==> config.mk <==
export PLATFORM = asap7
export DESIGN_NAME = inst_prefetch
export DESIGN_NICKNAME = d
export VERILOG_FILES = /design/src/rtl/inst_prefetch.sv
export SDC_FILE = /design/constraint.sdc
export NUM_CORES = 1
export LEC_CHECK = 0
export ABC_CLOCK_PERIOD_IN_PS = 585
export BUFFER_PORTS_ARGS = -buffer_cell BUFx4_ASAP7_75t_R
export CORE_ASPECT_RATIO = 1.75
export CORE_MARGIN = 0.5
export CORE_UTILIZATION = 60
export CORNER = TC
export DETAILED_ROUTE_END_ITERATION = 8
export PLACE_DENSITY = 0.82
export SYNTH_ARGS = -nofsm -noshare
export SYNTH_HDL_FRONTEND = slang
export SYNTH_SLANG_ARGS = --single-unit
==> constraint.sdc <==
# times in ps, capacitances in fF
create_clock -name clk -period 585 [get_ports clk]
set_clock_uncertainty 5 [all_clocks]
set_input_delay 58.5 -clock clk [delete_from_list [all_inputs] [get_ports clk]]
set_output_delay 58.5 -clock clk [all_outputs]
set_load 10 [all_outputs]
==> src/rtl/inst_prefetch.sv <==
// inst_prefetch: instruction fetch front end with a small prefetch queue.
// Issues sequential word fetches to instruction memory and buffers the returned
// instructions with their PCs. The buffered head is presented to IF_ID under a
// valid/ready handshake. A redirect flushes the queue, discards every response
// still in flight, and restarts fetching at the new target.
module inst_prefetch #(
  parameter int          DEPTH    = 4,
  parameter int          MAX_OUT  = 2,
  parameter logic [31:0] RESET_PC = 32'h0000_0000
) (
  input  logic        clk,
  input  logic        rst,
  input  logic        jmp,
  input  logic [31:0] jmp_pc_i,
  output logic        imem_req_o,
  output logic [31:0] imem_addr_o,
  input  logic        imem_req_ready_i,
  input  logic        imem_rsp_valid_i,
  input  logic [31:0] imem_rsp_data_i,
  output logic        inst_valid_o,
  input  logic        inst_ready_i,
  output logic [31:0] cur_pc_o,
  output logic [31:0] cur_inst_o
);

  localparam int PW = $clog2(DEPTH);
  localparam int CW = $clog2(DEPTH + 1);
  localparam int OW = $clog2(MAX_OUT + 1);
  localparam int SW = CW + OW;
  localparam logic [31:0] NOP = 32'h0000_0013;

  logic [31:0]   fetch_pc_q, fetch_pc_d;
  logic [31:0]   rsp_pc_q, rsp_pc_d;
  logic [CW-1:0] cnt_q, cnt_d;
  logic [PW-1:0] rd_ptr_q, rd_ptr_d;
  logic [PW-1:0] wr_ptr_q, wr_ptr_d;
  logic [OW-1:0] out_cnt_q, out_cnt_d;
  logic [OW-1:0] drop_cnt_q, drop_cnt_d;
  logic [31:0]   pc_mem_q [DEPTH];
  logic [31:0]   pc_mem_d [DEPTH];
  logic [31:0]   inst_mem_q [DEPTH];
  logic [31:0]   inst_mem_d [DEPTH];

  logic [SW-1:0] in_use;
  logic          accept;
  logic          rsp_ok;
  logic          pop;
  logic          push;

  // Request only while both credits remain: the outstanding limit and enough
  // room in the queue for every live (non-discarded) response plus what is held.
  always_comb begin
    in_use     = SW'(cnt_q) + SW'(out_cnt_q - drop_cnt_q);
    imem_req_o = !rst && !jmp && (out_cnt_q < OW'(MAX_OUT)) && (in_use < SW'(DEPTH));
  end

  assign imem_addr_o = fetch_pc_q;
  assign accept      = imem_req_o && imem_req_ready_i;
  assign rsp_ok      = imem_rsp_valid_i && (out_cnt_q != '0);

  // Head of queue comes straight from storage, so responses never reach IF_ID
  // combinationally; an empty queue shows PC 0 and a NOP.
  always_comb begin
    inst_valid_o = (cnt_q != '0) && !jmp;
    pop          = inst_valid_o && inst_ready_i;
    cur_pc_o     = (cnt_q != '0) ? pc_mem_q[rd_ptr_q] : 32'h0;
    cur_inst_o   = (cnt_q != '0) ? inst_mem_q[rd_ptr_q] : NOP;
  end

  // Next-state: redirect overrides everything, otherwise fetch advance,
  // response push/discard and head pop proceed independently.
  always_comb begin
    fetch_pc_d = fetch_pc_q;
    rsp_pc_d   = rsp_pc_q;
    cnt_d      = cnt_q;
    rd_ptr_d   = rd_ptr_q;
    wr_ptr_d   = wr_ptr_q;
    out_cnt_d  = out_cnt_q + OW'(accept) - OW'(rsp_ok);
    drop_cnt_d = drop_cnt_q;
    pc_mem_d   = pc_mem_q;
    inst_mem_d = inst_mem_q;
    push       = 1'b0;

    if (jmp) begin
      fetch_pc_d = jmp_pc_i & ~32'h3;
      rsp_pc_d   = jmp_pc_i & ~32'h3;
      cnt_d      = '0;
      rd_ptr_d   = '0;
      wr_ptr_d   = '0;
      // Every request still in flight after this cycle is stale. Ones already
      // marked for discard are among them, so the new discard count is simply
      // what remains outstanding; this keeps repeated redirects exact.
      drop_cnt_d = out_cnt_q - OW'(rsp_ok);
    end else begin
      if (accept) begin
        fetch_pc_d = fetch_pc_q + 32'd4;
      end
      if (rsp_ok) begin
        if (drop_cnt_q != '0) begin
          drop_cnt_d = drop_cnt_q - OW'(1);
        end else begin
          push = 1'b1;
        end
      end
      if (push) begin
        pc_mem_d[wr_ptr_q]   = rsp_pc_q;
        inst_mem_d[wr_ptr_q] = imem_rsp_data_i;
        wr_ptr_d             = wr_ptr_q + PW'(1);
        rsp_pc_d             = rsp_pc_q + 32'd4;
      end
      if (pop) begin
        rd_ptr_d = rd_ptr_q + PW'(1);
      end
      cnt_d = cnt_q + CW'(push) - CW'(pop);
    end
  end

  // Control state register with synchronous reset.
  always_ff @(posedge clk) begin
    if (rst) begin
      fetch_pc_q <= RESET_PC;
      rsp_pc_q   <= RESET_PC;
      cnt_q      <= '0;
      rd_ptr_q   <= '0;
      wr_ptr_q   <= '0;
      out_cnt_q  <= '0;
      drop_cnt_q <= '0;
    end else begin
      fetch_pc_q <= fetch_pc_d;
      rsp_pc_q   <= rsp_pc_d;
      cnt_q      <= cnt_d;
      rd_ptr_q   <= rd_ptr_d;
      wr_ptr_q   <= wr_ptr_d;
      out_cnt_q  <= out_cnt_d;
      drop_cnt_q <= drop_cnt_d;
    end
  end

  // Queue storage needs no reset: entries are only read while counted valid.
  always_ff @(posedge clk) begin
    pc_mem_q   <= pc_mem_d;
    inst_mem_q <= inst_mem_d;
  end

endmodule

Word-level counts from Yosys, hierarchy flattened

Cells that the tools add are included.

Flip-flop bits (word level): 331
Input port bits: 70
Output and inout bits: 98
Word-level logic and storage cells: 79

Add/subtract/negate cells: 12
Order comparisons: 5
Multiplexer cells: 22
Bitwise gates (word level): 3
Reduce and logical (&&, ||, !) cells: 20

Operator list:

| cell                                                                 | number |
|---|---|
| 32-bit 2-to-1 mux                                                    | 11 |
| 128-bit bitwise mux                                                  | 2 |
| 32-bit binary-select mux with 2-bit select                           | 2 |
| 32-bit by 3-bit adder with 32-bit output, second input constant      | 2 |
| 32-bit demux with 2-bit select                                       | 1 |
| 2-bit nonzero test                                                   | 6 |
| 1-bit logical AND                                                    | 8 |
| 3-bit greater-or-equal comparator, second input constant             | 2 |
| 2-bit 2-to-1 mux                                                     | 3 |
| 2-bit NOT with 3-bit output                                          | 2 |
| 4-bit by 3-bit adder with 5-bit output                               | 1 |
| 5-bit by 3-bit < comparator with 1-bit output, second input constant | 1 |
| 2-bit by 1-bit adder with 2-bit output, second input constant        | 2 |
| 2-bit AND reduction                                                  | 2 |
| 2-bit by 1-bit subtractor with 2-bit output                          | 2 |
| 3-bit by 1-bit adder with 3-bit output                               | 1 |
| 3-bit by 1-bit < comparator with 1-bit output, second input constant | 1 |
| 1-bit 2-to-1 mux                                                     | 3 |
| 3-bit nonzero test                                                   | 1 |
| 2-bit by 2-bit subtractor with 3-bit output                          | 1 |
| 3-bit by 1-bit subtractor with 3-bit output                          | 1 |
| 2-bit by 1-bit adder with 2-bit output                               | 1 |
| 1-bit logical NOT                                                    | 2 |
| 2-bit < comparator, second input constant                            | 1 |
| other kinds (3)                                                      | 3 |

Depth between registers and ports, before layout

Gate-level depths: netlist of the first run.

Word-level depth: 7
Mapped depth: 9
Mapped depth without buffers: 8

Least setup slack after synthesis of the first run

OpenSTA, ideal clock, no wires.

Path kind: register to register
Start point: register out_cnt_q[1]
End point: register fetch_pc_q[15], in the netlist imem_addr_o[15]
Setup time: 20.0 ps
Arrival time: 369.1 ps
Data required time: 560.0 ps
Setup slack: 190.9 ps
Stages on the path, launching flop included: 9
Path buffers: 1
Period minus slack after synthesis: 394.1 ps
Cell sequence: DFFHQNx1 > INVx1 > FAx1 > MAJx2 > AO21x1 > AOI211x1 > BUFx2 > AND3x1 > OA31x2

Cells in the longest elaborated chain, start to end: 6
Elaborated cells on any way between the ends: 8
Those cells by class: 2 x add/sub; 2 x order compare; 4 x reduce/logical

Ends and longest elaborated chain:

| what                                          | RTL line | RTL |
|---|---|---|
| from (decl)                                   | 37       | `logic [OW-1:0] out_cnt_q, out_cnt_d;` |
| from (signal assigned)                        | 134      | `out_cnt_q <= out_cnt_d;` |
| 2-bit by 2-bit subtractor with 3-bit output   | 53       | `in_use = SW'(cnt_q) + SW'(out_cnt_q - drop_cnt_q);` |
| 4-bit by 3-bit adder with 5-bit output        | 53       |  |
| 5-bit by 3-bit < comparator with 1-bit output | 54       | `imem_req_o = !rst && !jmp && (out_cnt_q < OW'(MAX_OUT)) && (in_use < SW'(DEPTH));` |
| 1-bit logical AND *                           | 54       |  |
| 1-bit logical AND *                           | 58       | `assign accept = imem_req_o && imem_req_ready_i;` |
| 2-bit nonzero test (no source line) *         | --       |  |
| to (signal assigned)                          | 129      | `fetch_pc_q <= fetch_pc_d;` |
| to (decl)                                     | 32       | `logic [31:0] fetch_pc_q, fetch_pc_d;` |

Mark *: on every way between the ends. The rest lies on a longest branch, timed or not.
A chain may end at the register's enable or synchronous reset.

Final worst setup path of the first run

Start point: register out_cnt_q[1]
End point: output imem_req_o

Cells in the longest elaborated chain, start to end: 4
Elaborated cells on any way between the ends: 6
Those cells by class: 2 x add/sub; 2 x order compare; 2 x reduce/logical

Ends and longest elaborated chain:

| what                                          | RTL line | RTL |
|---|---|---|
| 2-bit by 2-bit subtractor with 3-bit output   | 53       |  |
| 4-bit by 3-bit adder with 5-bit output        | 53       |  |
| 5-bit by 3-bit < comparator with 1-bit output | 54       |  |
| 1-bit logical AND *                           | 54       |  |
| to (decl)                                     | 15       | `output logic imem_req_o,` |

Marked as above.

==> results_dict.tcl, run 1 <==
set metrics [dict create \
    status "finished clean" \
    grtUsagem3 0.303 \
    dp_hpwl_um 3020 \
    clock_tree.htree_level_count 1 \
    die_w_um 15.9 \
    area_delta_synth_final_pct 9.72 \
    synth-seq-cells 319 \
    ys_types 44 \
    cts_buffers 17 \
    grtUsagem4 0.0240 \
    power_w 0.00149 \
    dieHeight_um 27.1 \
    top_usage_layer "M3" \
    drc 0 \
    drt-vias-per-instance 7.63 \
    slowest_stage "FAx1" \
    synth_seq_area_share 0.397 \
    worstSetupStartpointType "register" \
    post-route-period-util 0.871 \
    yosysTopAreaCell "DFFHQNx1" \
    die-area_um2 432 \
    grt_pass1_wl_um 7460 \
    crit-reg2reg-launch "out_cnt_q[1]" \
    end_kind "output port" \
    cts_root_buffer "BUFx8" \
    worst_slew_pin_slew_ps 219 \
    ios 168 \
    slew_viol_final 0 \
    max_slew_margin 0.316 \
    powerDensity_nw_per_um2 5800 \
    cp_max_fo 5 \
    grt_util_m2 0.284 \
    yosys_warnings 1 \
    wl_um 4770 \
    crit_start "out_cnt_q[1]" \
    hp-start "jmp_pc_i[5]" \
    ys_async_sr_fraction 0 \
    finalSetupTns_ps 0 \
    fmax_mhz 1960 \
    clock-sinks 319 \
    min_path_type "in2reg" \
    path_cells "INVx1, FAx1, MAJx2, AO21x1, AO21x1, INVx1, AND3x1, BUFx4" \
    cts.clk_slew.worst_paths_ps 19 \
    syn_inst 1865 \
    utilization 0.667 \
    drtAntennaViolNets 0 \
    finalNetCount 2028 \
    grt_max_degree 103 \
    wl_per_cell_um 2.21 \
    synth_area_um2 234 \
    grt_pass1_vias 15300 \
    drt_iter0_drc 417 \
    avgSynthCellArea_um2 0.126 \
    ctsResizeCount 0 \
    slowest_delay_ps 71 \
    rsz0062_at_grt "false" \
    crit_required_ps 522 \
    start_util 0.608 \
    cts.path.max_buffers 3 \
    clock_latency_ps 87 \
    gr-total-overflow 0 \
    grt_usage 0.132 \
    setup_viol 0 \
    crit_arrival_ps 446 \
    ir_drop_uv 3580 \
    portBuffers 161 \
    fillCellCount 1958 \
    wl_m4_um 453 \
    fin_crit_ps 510 \
    cts_tree "done" \
    max_cap_viol_count 0 \
    ys.flop_type "DFFHQNx1" \
    synthTopCellsByArea "DFFHQNx1 (40%), NAND2x1 (8.3%), OA21x2 (7.0%)" \
    power_leakage_nw 260 \
    coreArea_um2 385 \
    setup.worst_path.class "reg2out" \
    m3_wirelength_um 2600 \
    vias 16500 \
    synth_top_area_share 0.397 \
    drive_gt1_frac 0.373 \
    diodes 0 \
    route.layer.m2.wl_um 1630 \
    finalHoldViolCount 0 \
    dr.pass1.iters 4 \
    rows 96 \
    place.gp.congestion 0.544 \
]
[stage by stage]
step | cell area, um2 | setup slack [ps] | hold slack, ps | std cells
2_1_floorplan | 234 | 191 | 47.1 | 1868
3_3_place_gp | 247 | 167 | 48.1 | 2086
3_5_place_dp | 247 | 163 | 48.8 | 2086
4_1_cts | 257 | 70.5 | 0.782 | 2157
5_1_grt | 257 | 58.1 | 5.78 | 2158
6_report | 257 | 75.3 | 11.6 | 2158
[final cells by class]
type                    count  area [um2]  share of cell area
clock buffers              23        6.08              0.0237
clock inverters             6       0.787             0.00307
repair buffers            223        21.6              0.0842
tie cells                   4       0.175            0.000681
flip-flops and latches    319        93.1               0.362
inverters                 185        8.11              0.0316
multi-input cells        1206         121               0.473
well taps                 192        5.60              0.0218
[what timing repair did]
action	in CTS	in global routing
endpoints found under the hold margin	75	2
hold buffers	42	1
setup buffers	0	0
[cells in the mapped netlist (2+ instances only)]
library cell / instances
AND3x1: 28
XOR2x2: 5
AND4x1: 6
AO32x1: 19
NAND2x1: 222
AO221x1: 12
XNOR2x1: 3
OA21x2: 161
OR4x1: 25
OR3x1: 63
AOI21x1: 59
NAND3x1: 3
AND5x1: 6
AND2x2: 130
OR5x1: 11
AO31x2: 4
AOI211x1: 4
OAI22x1: 4
XNOR2x2: 15
OA211x2: 129
BUFx2: 139
OA31x2: 5
NOR2x1: 87
AO22x1: 2
FAx1: 2
INVx1: 185
NOR3x1: 11
DFFHQNx1: 319
BUFx3: 13
AO21x1: 147
OAI21x1: 12
OR2x2: 22
[placed cells by master, fill, tap and decap left out, types with 15 or more instances in the layout]
| cell type | synthesis | routed |
|---|---|---|
| AO32x1 | 19 | 19 |
| NAND2x1 | 222 | 222 |
| XNOR2x2 | 15 | 15 |
| NOR2x1 | 87 | 87 |
| OR3x1 | 63 | 63 |
| AND3x1 | 28 | 28 |
| OA21x2 | 161 | 161 |
| BUFx2 | 139 | 44 |
| AOI21x1 | 59 | 59 |
| OR4x1 | 25 | 25 |
| AO21x1 | 147 | 147 |
| DFFHQNx1 | 319 | 317 |
| OA211x2 | 129 | 129 |
| OR2x2 | 22 | 22 |
| AND2x2 | 130 | 130 |
| INVx1 | 185 | 184 |
| BUFx4 | 0 | 161 |
[flip-flops by register name (all words and copies together), names as in the netlist]
register and cells:
rsp_pc_q 30, drop_cnt_q 2, rd_ptr_q 2, out_cnt_q 2, wr_ptr_q 2, imem_addr_o 30
pc_mem_q 120, inst_mem_q 128, cnt_q 3
[metal layers]
| layer | vias to the layer above | share of wire |
|---|---|---|
| M1 | 6434 | - |
| M2 | 9005 | 0.34 |
| M3 | 941 | 0.54 |
| M4 | 86 | 0.095 |
| M5 | 0 | 0.019 |
| M6 | 0 | 0 |
| M7 | - | 0 |
[power by group]
group	switching, W	internal (W)
sequential	0.0000535	0.000735
clock	0.000227	0.000224
combinational	0.000109	0.000142
[critical path, delay by kind of cell, from the launching register on]
kind | cells | cell delay, ps
adder cells (fa/ha/maj) | 2 | 112
AO/OA/AOI/OAI | 2 | 64
flip-flops | 1 | 69
AND/OR/NAND/NOR | 1 | 25
buffers and inverters | 3 | 88
[cell families after synthesis]
group | count (synthesis) | synth area share
AND/OR/NAND/NOR | 617 | 0.240
AO/OA/AOI/OAI | 563 | 0.261
flip-flops | 319 | 0.397
adder cells (fa/ha/maj) | 3 | 0.00230
other | 1 | 0.000187
XOR/XNOR | 23 | 0.0159
buffers and inverters | 339 | 0.0838
[path summary, 6_finish.rpt]
path | end | slack, ps | depth (start not counted)
min reg2reg | pc_mem_q[58] | 48 | 1
min | rsp_pc_q[5] | 12 | 3
max | imem_req_o | 75 | 8
max reg2reg | imem_addr_o[19] | 154 | 8
(Power assumes the default switching activity.)
==> run 2: changes to the inputs <==
Settings changed: ABC_AREA from default to 1, BUFFER_PORTS_ARGS -buffer_cell BUFx4_ASAP7_75t_R to default, DONT_BUFFER_PORTS from default to 1, PLACE_DENSITY 0.82 to 0.78.
==> run 2 against run 1 <==
Against the previous run: sequential power down 0.9%; critical path depth is 1 higher; non-clock buffer count is 64 lower; worst hold slack worse by 7.0 ps; first-iteration DRC count is 41% lower; area after synthesis increased by 1.6%; fmax rose by 7.9%; routed wire length decreased by 3.8%; highest routed layer unchanged; synthesized cell count fell by 1.6%; clock power grew 4%; combinational power decreased by 8.8%.
==> results_dict.tcl, run 2 <==
set metrics [dict create \
    status "finished clean" \
    avgSynthCellArea_um2 0.130 \
    crit_family "simple AND/OR/NAND/NOR gates" \
    ir_drop_uv 3570 \
    min_path_type "in2reg" \
    hold_depth 2 \
    max_cap_viol_count 0 \
    dr.pass1.iters 4 \
    synth-seq-cells 319 \
    synth_common_cells "NAND2x1 (324), DFFHQNx1 (319), OAI21x1 (277)" \
    cts_root_buffer "BUFx8" \
    cp_max_fo 51 \
    slowest_delay_ps 67 \
    hp-start "rst" \
    drtAntennaViolNets 0 \
    drive_gt1_frac 0.158 \
    portBuffers 0 \
    clock-sinks 319 \
    worst_slew_pin_slew_ps 250 \
    dp_hpwl_um 3030 \
    finalSetupTns_ps 0 \
    die-area_um2 439 \
    crit_buf_inv 3 \
    synthTopCellsByArea "DFFHQNx1 (39%), OAI21x1 (14%), NAND2x1 (12%)" \
    grt_pass1_wl_um 7340 \
    drt_iter0_drc 245 \
    cts.clk_slew.worst_paths_ps 18 \
    place.gp.congestion 0.537 \
    synth.most_common_cell "NAND2x1" \
    synth_area_um2 238 \
    ys_async_sr_fraction 0 \
    top_regs "inst_mem_q (128), pc_mem_q (120)" \
    design_area_um2 253 \
    setup_viol 0 \
    r2r_slack_ps 113 \
    power_leakage_nw 232 \
    drc 0 \
    ys_types 34 \
    area_delta_synth_final_pct 6.61 \
    clock_tree.htree_level_count 1 \
    holdWs_ps 4.59 \
    clock_latency_ps 87 \
    coreArea_um2 392 \
    crit_required_ps 647 \
    syn_inst 1835 \
    rows 97 \
    cts_tree "done" \
    drt-vias-per-instance 7.48 \
    gr-total-overflow 0 \
    post-route-period-util 0.807 \
    yosys_warnings 1 \
    wl_um 4590 \
    fin_crit_ps 472 \
    ys.flop_type "DFFHQNx1" \
    worstSetupStartpointType "register" \
    slowest_stage "DFFHQNx1" \
    min_to "out_cnt_q[1]" \
    synth_top_area_share 0.391 \
    crit-reg2reg-launch "out_cnt_q[0]" \
    synth_seq_area_share 0.391 \
    yosysTopAreaCell "DFFHQNx1" \
    layout_commonest_cell "NAND2x1" \
    finalWorstSetupSlack_ps 113 \
    grt_usage 0.127 \
    largest_register_ffs 128 \
    rsz0062_at_grt "false" \
    fmax_mhz 2120 \
    dieHeight_um 27.3 \
    start_util 0.607 \
    grt_max_degree 121 \
    die_w_um 16.0 \
    wl_per_cell_um 2.20 \
    path_cells "AO21x1, OR3x1, NOR2x2, BUFx3, AND3x1, BUFx6f, NAND2x1, BUFx2, OAI21x1" \
    finalNetCount 1954 \
    post-place-ws_ps 130 \
    max_slew_margin 0.219 \
    crit_arrival_ps 534 \
    cts_buffers 17 \
    fillCellCount 2021 \
    powerDensity_nw_per_um2 5830 \
    diodes 0 \
    grt_pass1_vias 15200 \
    cts_post_setup_buffers_inserted 0 \
    power_w 0.00148 \
    end_kind "register" \
    ios 168 \
    r2r-end "inst_mem_q[22]" \
    top_register "inst_mem_q" \
    ff2ff_path_depth 9 \
    vias 15600 \
    mostFrequentLayoutCells "NAND2x1 (324), DFFHQNx1 (317), OAI21x1 (277)" \
    cts.path.max_buffers 3 \
    finalHoldViolCount 0 \
    slew_viol_final 0 \
    setup.worst_path.class "reg2reg" \
    placed_cell_area_um2 236 \
]
==> run 2: changes by cell type after synthesis, sizes merged, moves of 16 or more <==
cell and change:
OR3 -51, OA21 -136, INV -87, BUF -20
NAND2 +113, XNOR2 -17, OR2 -20, AOI21 +104
OA211 -126, AO32 -18, XOR2 +16, AO21 +114
OAI21 +265, AND2 -95
==> run 2: kinds of logic after synthesis <==
family	synth area share
compound gates	0.327
other cells	0.000184
fa+ha+maj	0.00172
flops	0.391
xor+xnor	0.0148
simple gates	0.201
buf+inv	0.0635
==> run 2: routing by layer <==
| metal | wire length (um) | up-vias | GRT usage | share of wire |
|---|---|---|---|---|
| M7 | 0 | - | 0 | 0 |
| M6 | 0 | 0 | 0 | 0 |
| M5 | 86 | 0 | 0.0205 | 0.019 |
| M4 | 341 | 83 | 0.0214 | 0.074 |
| M3 | 2630 | 669 | 0.306 | 0.57 |
| M2 | 1530 | 8657 | 0.256 | 0.33 |
| M1 | - | 6192 | - | - |
==> run 2: through the flow <==
stage / cells / utilization
after floorplan: 1838 / -
after global placement: 1920 / 0.603
after detailed placement: 1920 / 0.603
after CTS: 2084 / 0.647
after global routing: 2086 / 0.647
final: 2086 / 0.647
==> run 2: report_power, final <==
part | switching (W) | internal [W]
Sequential | 0.0000454 | 0.000736
Clock | 0.000224 | 0.000244
Combinational | 0.000122 | 0.000106
Total | 0.000392 | 0.00109
==> run 2: timing repair <==
action	4_1_cts	5_1_grt
setup endpoints to repair	0	0
endpoints found under the hold margin	191	2
hold buffers	135	2
==> run 2: cell type report <==
cell class / count / area (um2) / share of cell area
Clock buffer: 24 / 6.60 / 0.0261
Tie cell: 4 / 0.175 / 0.000690
Tap cell: 194 / 5.66 / 0.0223
Clock inverter: 5 / 0.729 / 0.00288
Multi-Input combinational cell: 1283 / 130 / 0.511
Inverter: 98 / 4.46 / 0.0176
Sequential cell: 319 / 93.1 / 0.367
Timing Repair Buffer: 159 / 13.2 / 0.0520
==> run 2: worst max-delay path by stage <==
| stage | from | end | slack [ps] | cells after the start |
|---|---|---|---|---|
| 2_1_floorplan | cnt_q[1] | cnt_q[1] | 185 | 10 |
| 3_3_place_gp | drop_cnt_q[0] | imem_addr_o[9] | 129 | 11 |
| 3_5_place_dp | drop_cnt_q[0] | imem_addr_o[9] | 130 | 10 |
| 4_1_cts | cnt_q[1] | cur_pc_o[21] | 124 | 3 |
| 5_1_grt | cnt_q[1] | cur_pc_o[21] | 114 | 3 |
| 6_report | out_cnt_q[0] | inst_mem_q[22] | 113 | 9 |
==> run 3: changes to the inputs <==
Settings changed: ABC_CLOCK_PERIOD_IN_PS 585 to 410, CORE_UTILIZATION 60 to 58, PLACE_DENSITY 0.78 to 0.79.
Clock period 585 ps to 410 ps, I/O delays scaled along.
==> run 3 against run 2 <==
Against the previous run: the run now ends with negative hold slack unresolved; count of clock-buffer cells in the layout down 3; clock power up 40%; power up 44%; combinational power up 58%; cell count up 9.7%; first-iteration DRC count down 16%; design area up 8.1%; critical path type is now reg2out.
==> results_dict.tcl, run 3 (same netlist as run 2, synthesis figures left out) <==
set metrics [dict create \
    cts_tree "done" \
    grt_pass1_wl_um 7660 \
    r2r_slack_ps 20 \
    max_slew_margin 0.345 \
    route.layer.m2.wl_um 1540 \
    fmax_mhz 2480 \
    worstSetupStartpointType "register" \
    rows 99 \
    max_cap_viol_count 0 \
    clock-sinks 319 \
    crit_required_ps 364 \
    fin_crit_ps 403 \
    dieHeight_um 27.8 \
    mostFrequentLayoutCells "NAND2x1 (324), DFFHQNx1 (316), OAI21x1 (277)" \
    p_sw_frac 0.275 \
    power_w 0.00213 \
    drtAntennaViolNets 0 \
    diodes 0 \
    clock_tree.htree_level_count 1 \
    p_clk_frac 0.307 \
    drive_gt1_frac 0.240 \
    violations "negative hold slack" \
    cts.path.max_buffers 3 \
    holdWs_ps -0.247 \
    ir_drop_uv 5190 \
    crit-reg2reg-launch "out_cnt_q[0]" \
    setup.worst_path.class "reg2out" \
    cts_buffers 17 \
    wl_um 4750 \
    crit_start "rd_ptr_q[1]" \
    finalWorstSetupSlack_ps 7.24 \
    cp-endpoint "cur_pc_o[6]" \
    ff2ff_path_depth 10 \
    layout_commonest_cell "NAND2x1" \
    largest_register_ffs 128 \
    ios 168 \
    die_w_um 16.3 \
    top_register "inst_mem_q" \
    comb_power_share 0.170 \
    clock_latency_ps 90 \
    crit_arrival_ps 357 \
    cts_root_buffer "BUFx8" \
    m3_wirelength_um 2720 \
    grt_pass1_vias 16100 \
    setup_viol 0 \
    place.gp.congestion 0.543 \
    dp_hpwl_um 3090 \
    die-area_um2 453 \
    cp_max_fo 60 \
    dr.pass1.iters 4 \
    post-place-ws_ps 10.4 \
    grt_max_degree 121 \
    r2r-end "inst_mem_q[92]" \
    min_path_type "in2reg" \
    slew_viol_final 0 \
    wl_m4_um 427 \
    vias 16500 \
    finalHoldViolCount 1 \
    grt_usage 0.127 \
    portBuffers 0 \
    coreArea_um2 407 \
    finalNetCount 2152 \
    cts.clk_slew.worst_paths_ps 29 \
    gr-total-overflow 0 \
    p_seq_frac 0.523 \
    post-route-period-util 0.982 \
    start_util 0.584 \
    area_delta_synth_final_pct 15.2 \
    powerDensity_nw_per_um2 7770 \
    end_kind "output port" \
    worst_slew_pin_slew_ps 210 \
    top_regs "inst_mem_q (128), pc_mem_q (120)" \
    wl_per_cell_um 2.08 \
    fillCellCount 1947 \
    power.switching_w 0.000585 \
    drt_iter0_drc 205 \
    power.internal_w 0.00154 \
    drc 0 \
    drt-vias-per-instance 7.23 \
    power_leakage_nw 274 \
    status "finished with violations" \
]
run 3: through the flow:
stage | instances | instance area (um2) | setup TNS (ps) | utilization
3_3_place_gp | 2002 | 247 | 0 | 0.606
4_1_cts | 2273 | 272 | 0 | 0.668
2_1_floorplan | 1838 | 238 | 0 | -
3_5_place_dp | 2002 | 247 | 0 | 0.606
5_1_grt | 2288 | 274 | -2.72 | 0.673
6_report | 2288 | 274 | 0 | 0.673
run 3: layout make-up:
type | count | area, um2 | share of cell area
clock buffer | 21 | 5.89 | 0.0215
clock inverter | 8 | 1.34 | 0.00490
inverter | 98 | 4.56 | 0.0167
timing repair buffer | 357 | 33.5 | 0.122
tie | 4 | 0.175 | 0.000639
multi-input combinational | 1283 | 130 | 0.473
sequential | 319 | 93.1 | 0.340
tap | 198 | 5.77 | 0.0211
run 3: routing by layer:
layer	GRT usage	share of wire	vias to the layer above
M3	0.308	0.57	857
M5	0.0164	0.014	0
M1	-	-	6588
M4	0.0213	0.090	77
M2	0.263	0.32	9027
M7	0	0	-
M6	0	0	0
run 3: worst min path at each step:
stage | from | end | slack, ps | cells past startpoint
global placement | rst | imem_addr_o[5] | 38 | 1
global route | imem_req_ready_i | imem_addr_o[6] | 0.4 | 3
CTS | imem_req_ready_i | imem_addr_o[6] | 1 | 3
finish | jmp_pc_i[30] | rsp_pc_q[30] | -0.2 | 5
detailed placement | rst | out_cnt_q[1] | 36 | 1
floorplan | jmp_pc_i[29] | imem_addr_o[29] | 43 | 2
run 3: what timing repair did:
item                       in CTS  in global routing
setup endpoints to repair      24                 43
hold endpoints to repair      196                  4
hold buffers                  239                  4
gates cloned                    0                  1
pin swaps                       3                  3
setup buffers                   3                 10
run 3: worst max-delay path, cell delays in order (launching register included):
cell      delay (ps)
DFFHQNx3          87
BUFx3             32
BUFx16f           26
AO21x1            35
AO21x1            24
AOI21x1           17
BUFx6f            30
run 3: power groups by stage:
| stage | clock network (W) | logic [W] | registers [W] |
|---|---|---|---|
| after floorplan | 0 | 0.000287 | 0.00114 |
| after global routing | 0.000682 | 0.000378 | 0.00112 |
| after global placement | 0 | 0.000298 | 0.00115 |
| after CTS | 0.000658 | 0.000359 | 0.00112 |
| after detailed placement | 0 | 0.000303 | 0.00115 |
| final | 0.000654 | 0.000362 | 0.00111 |
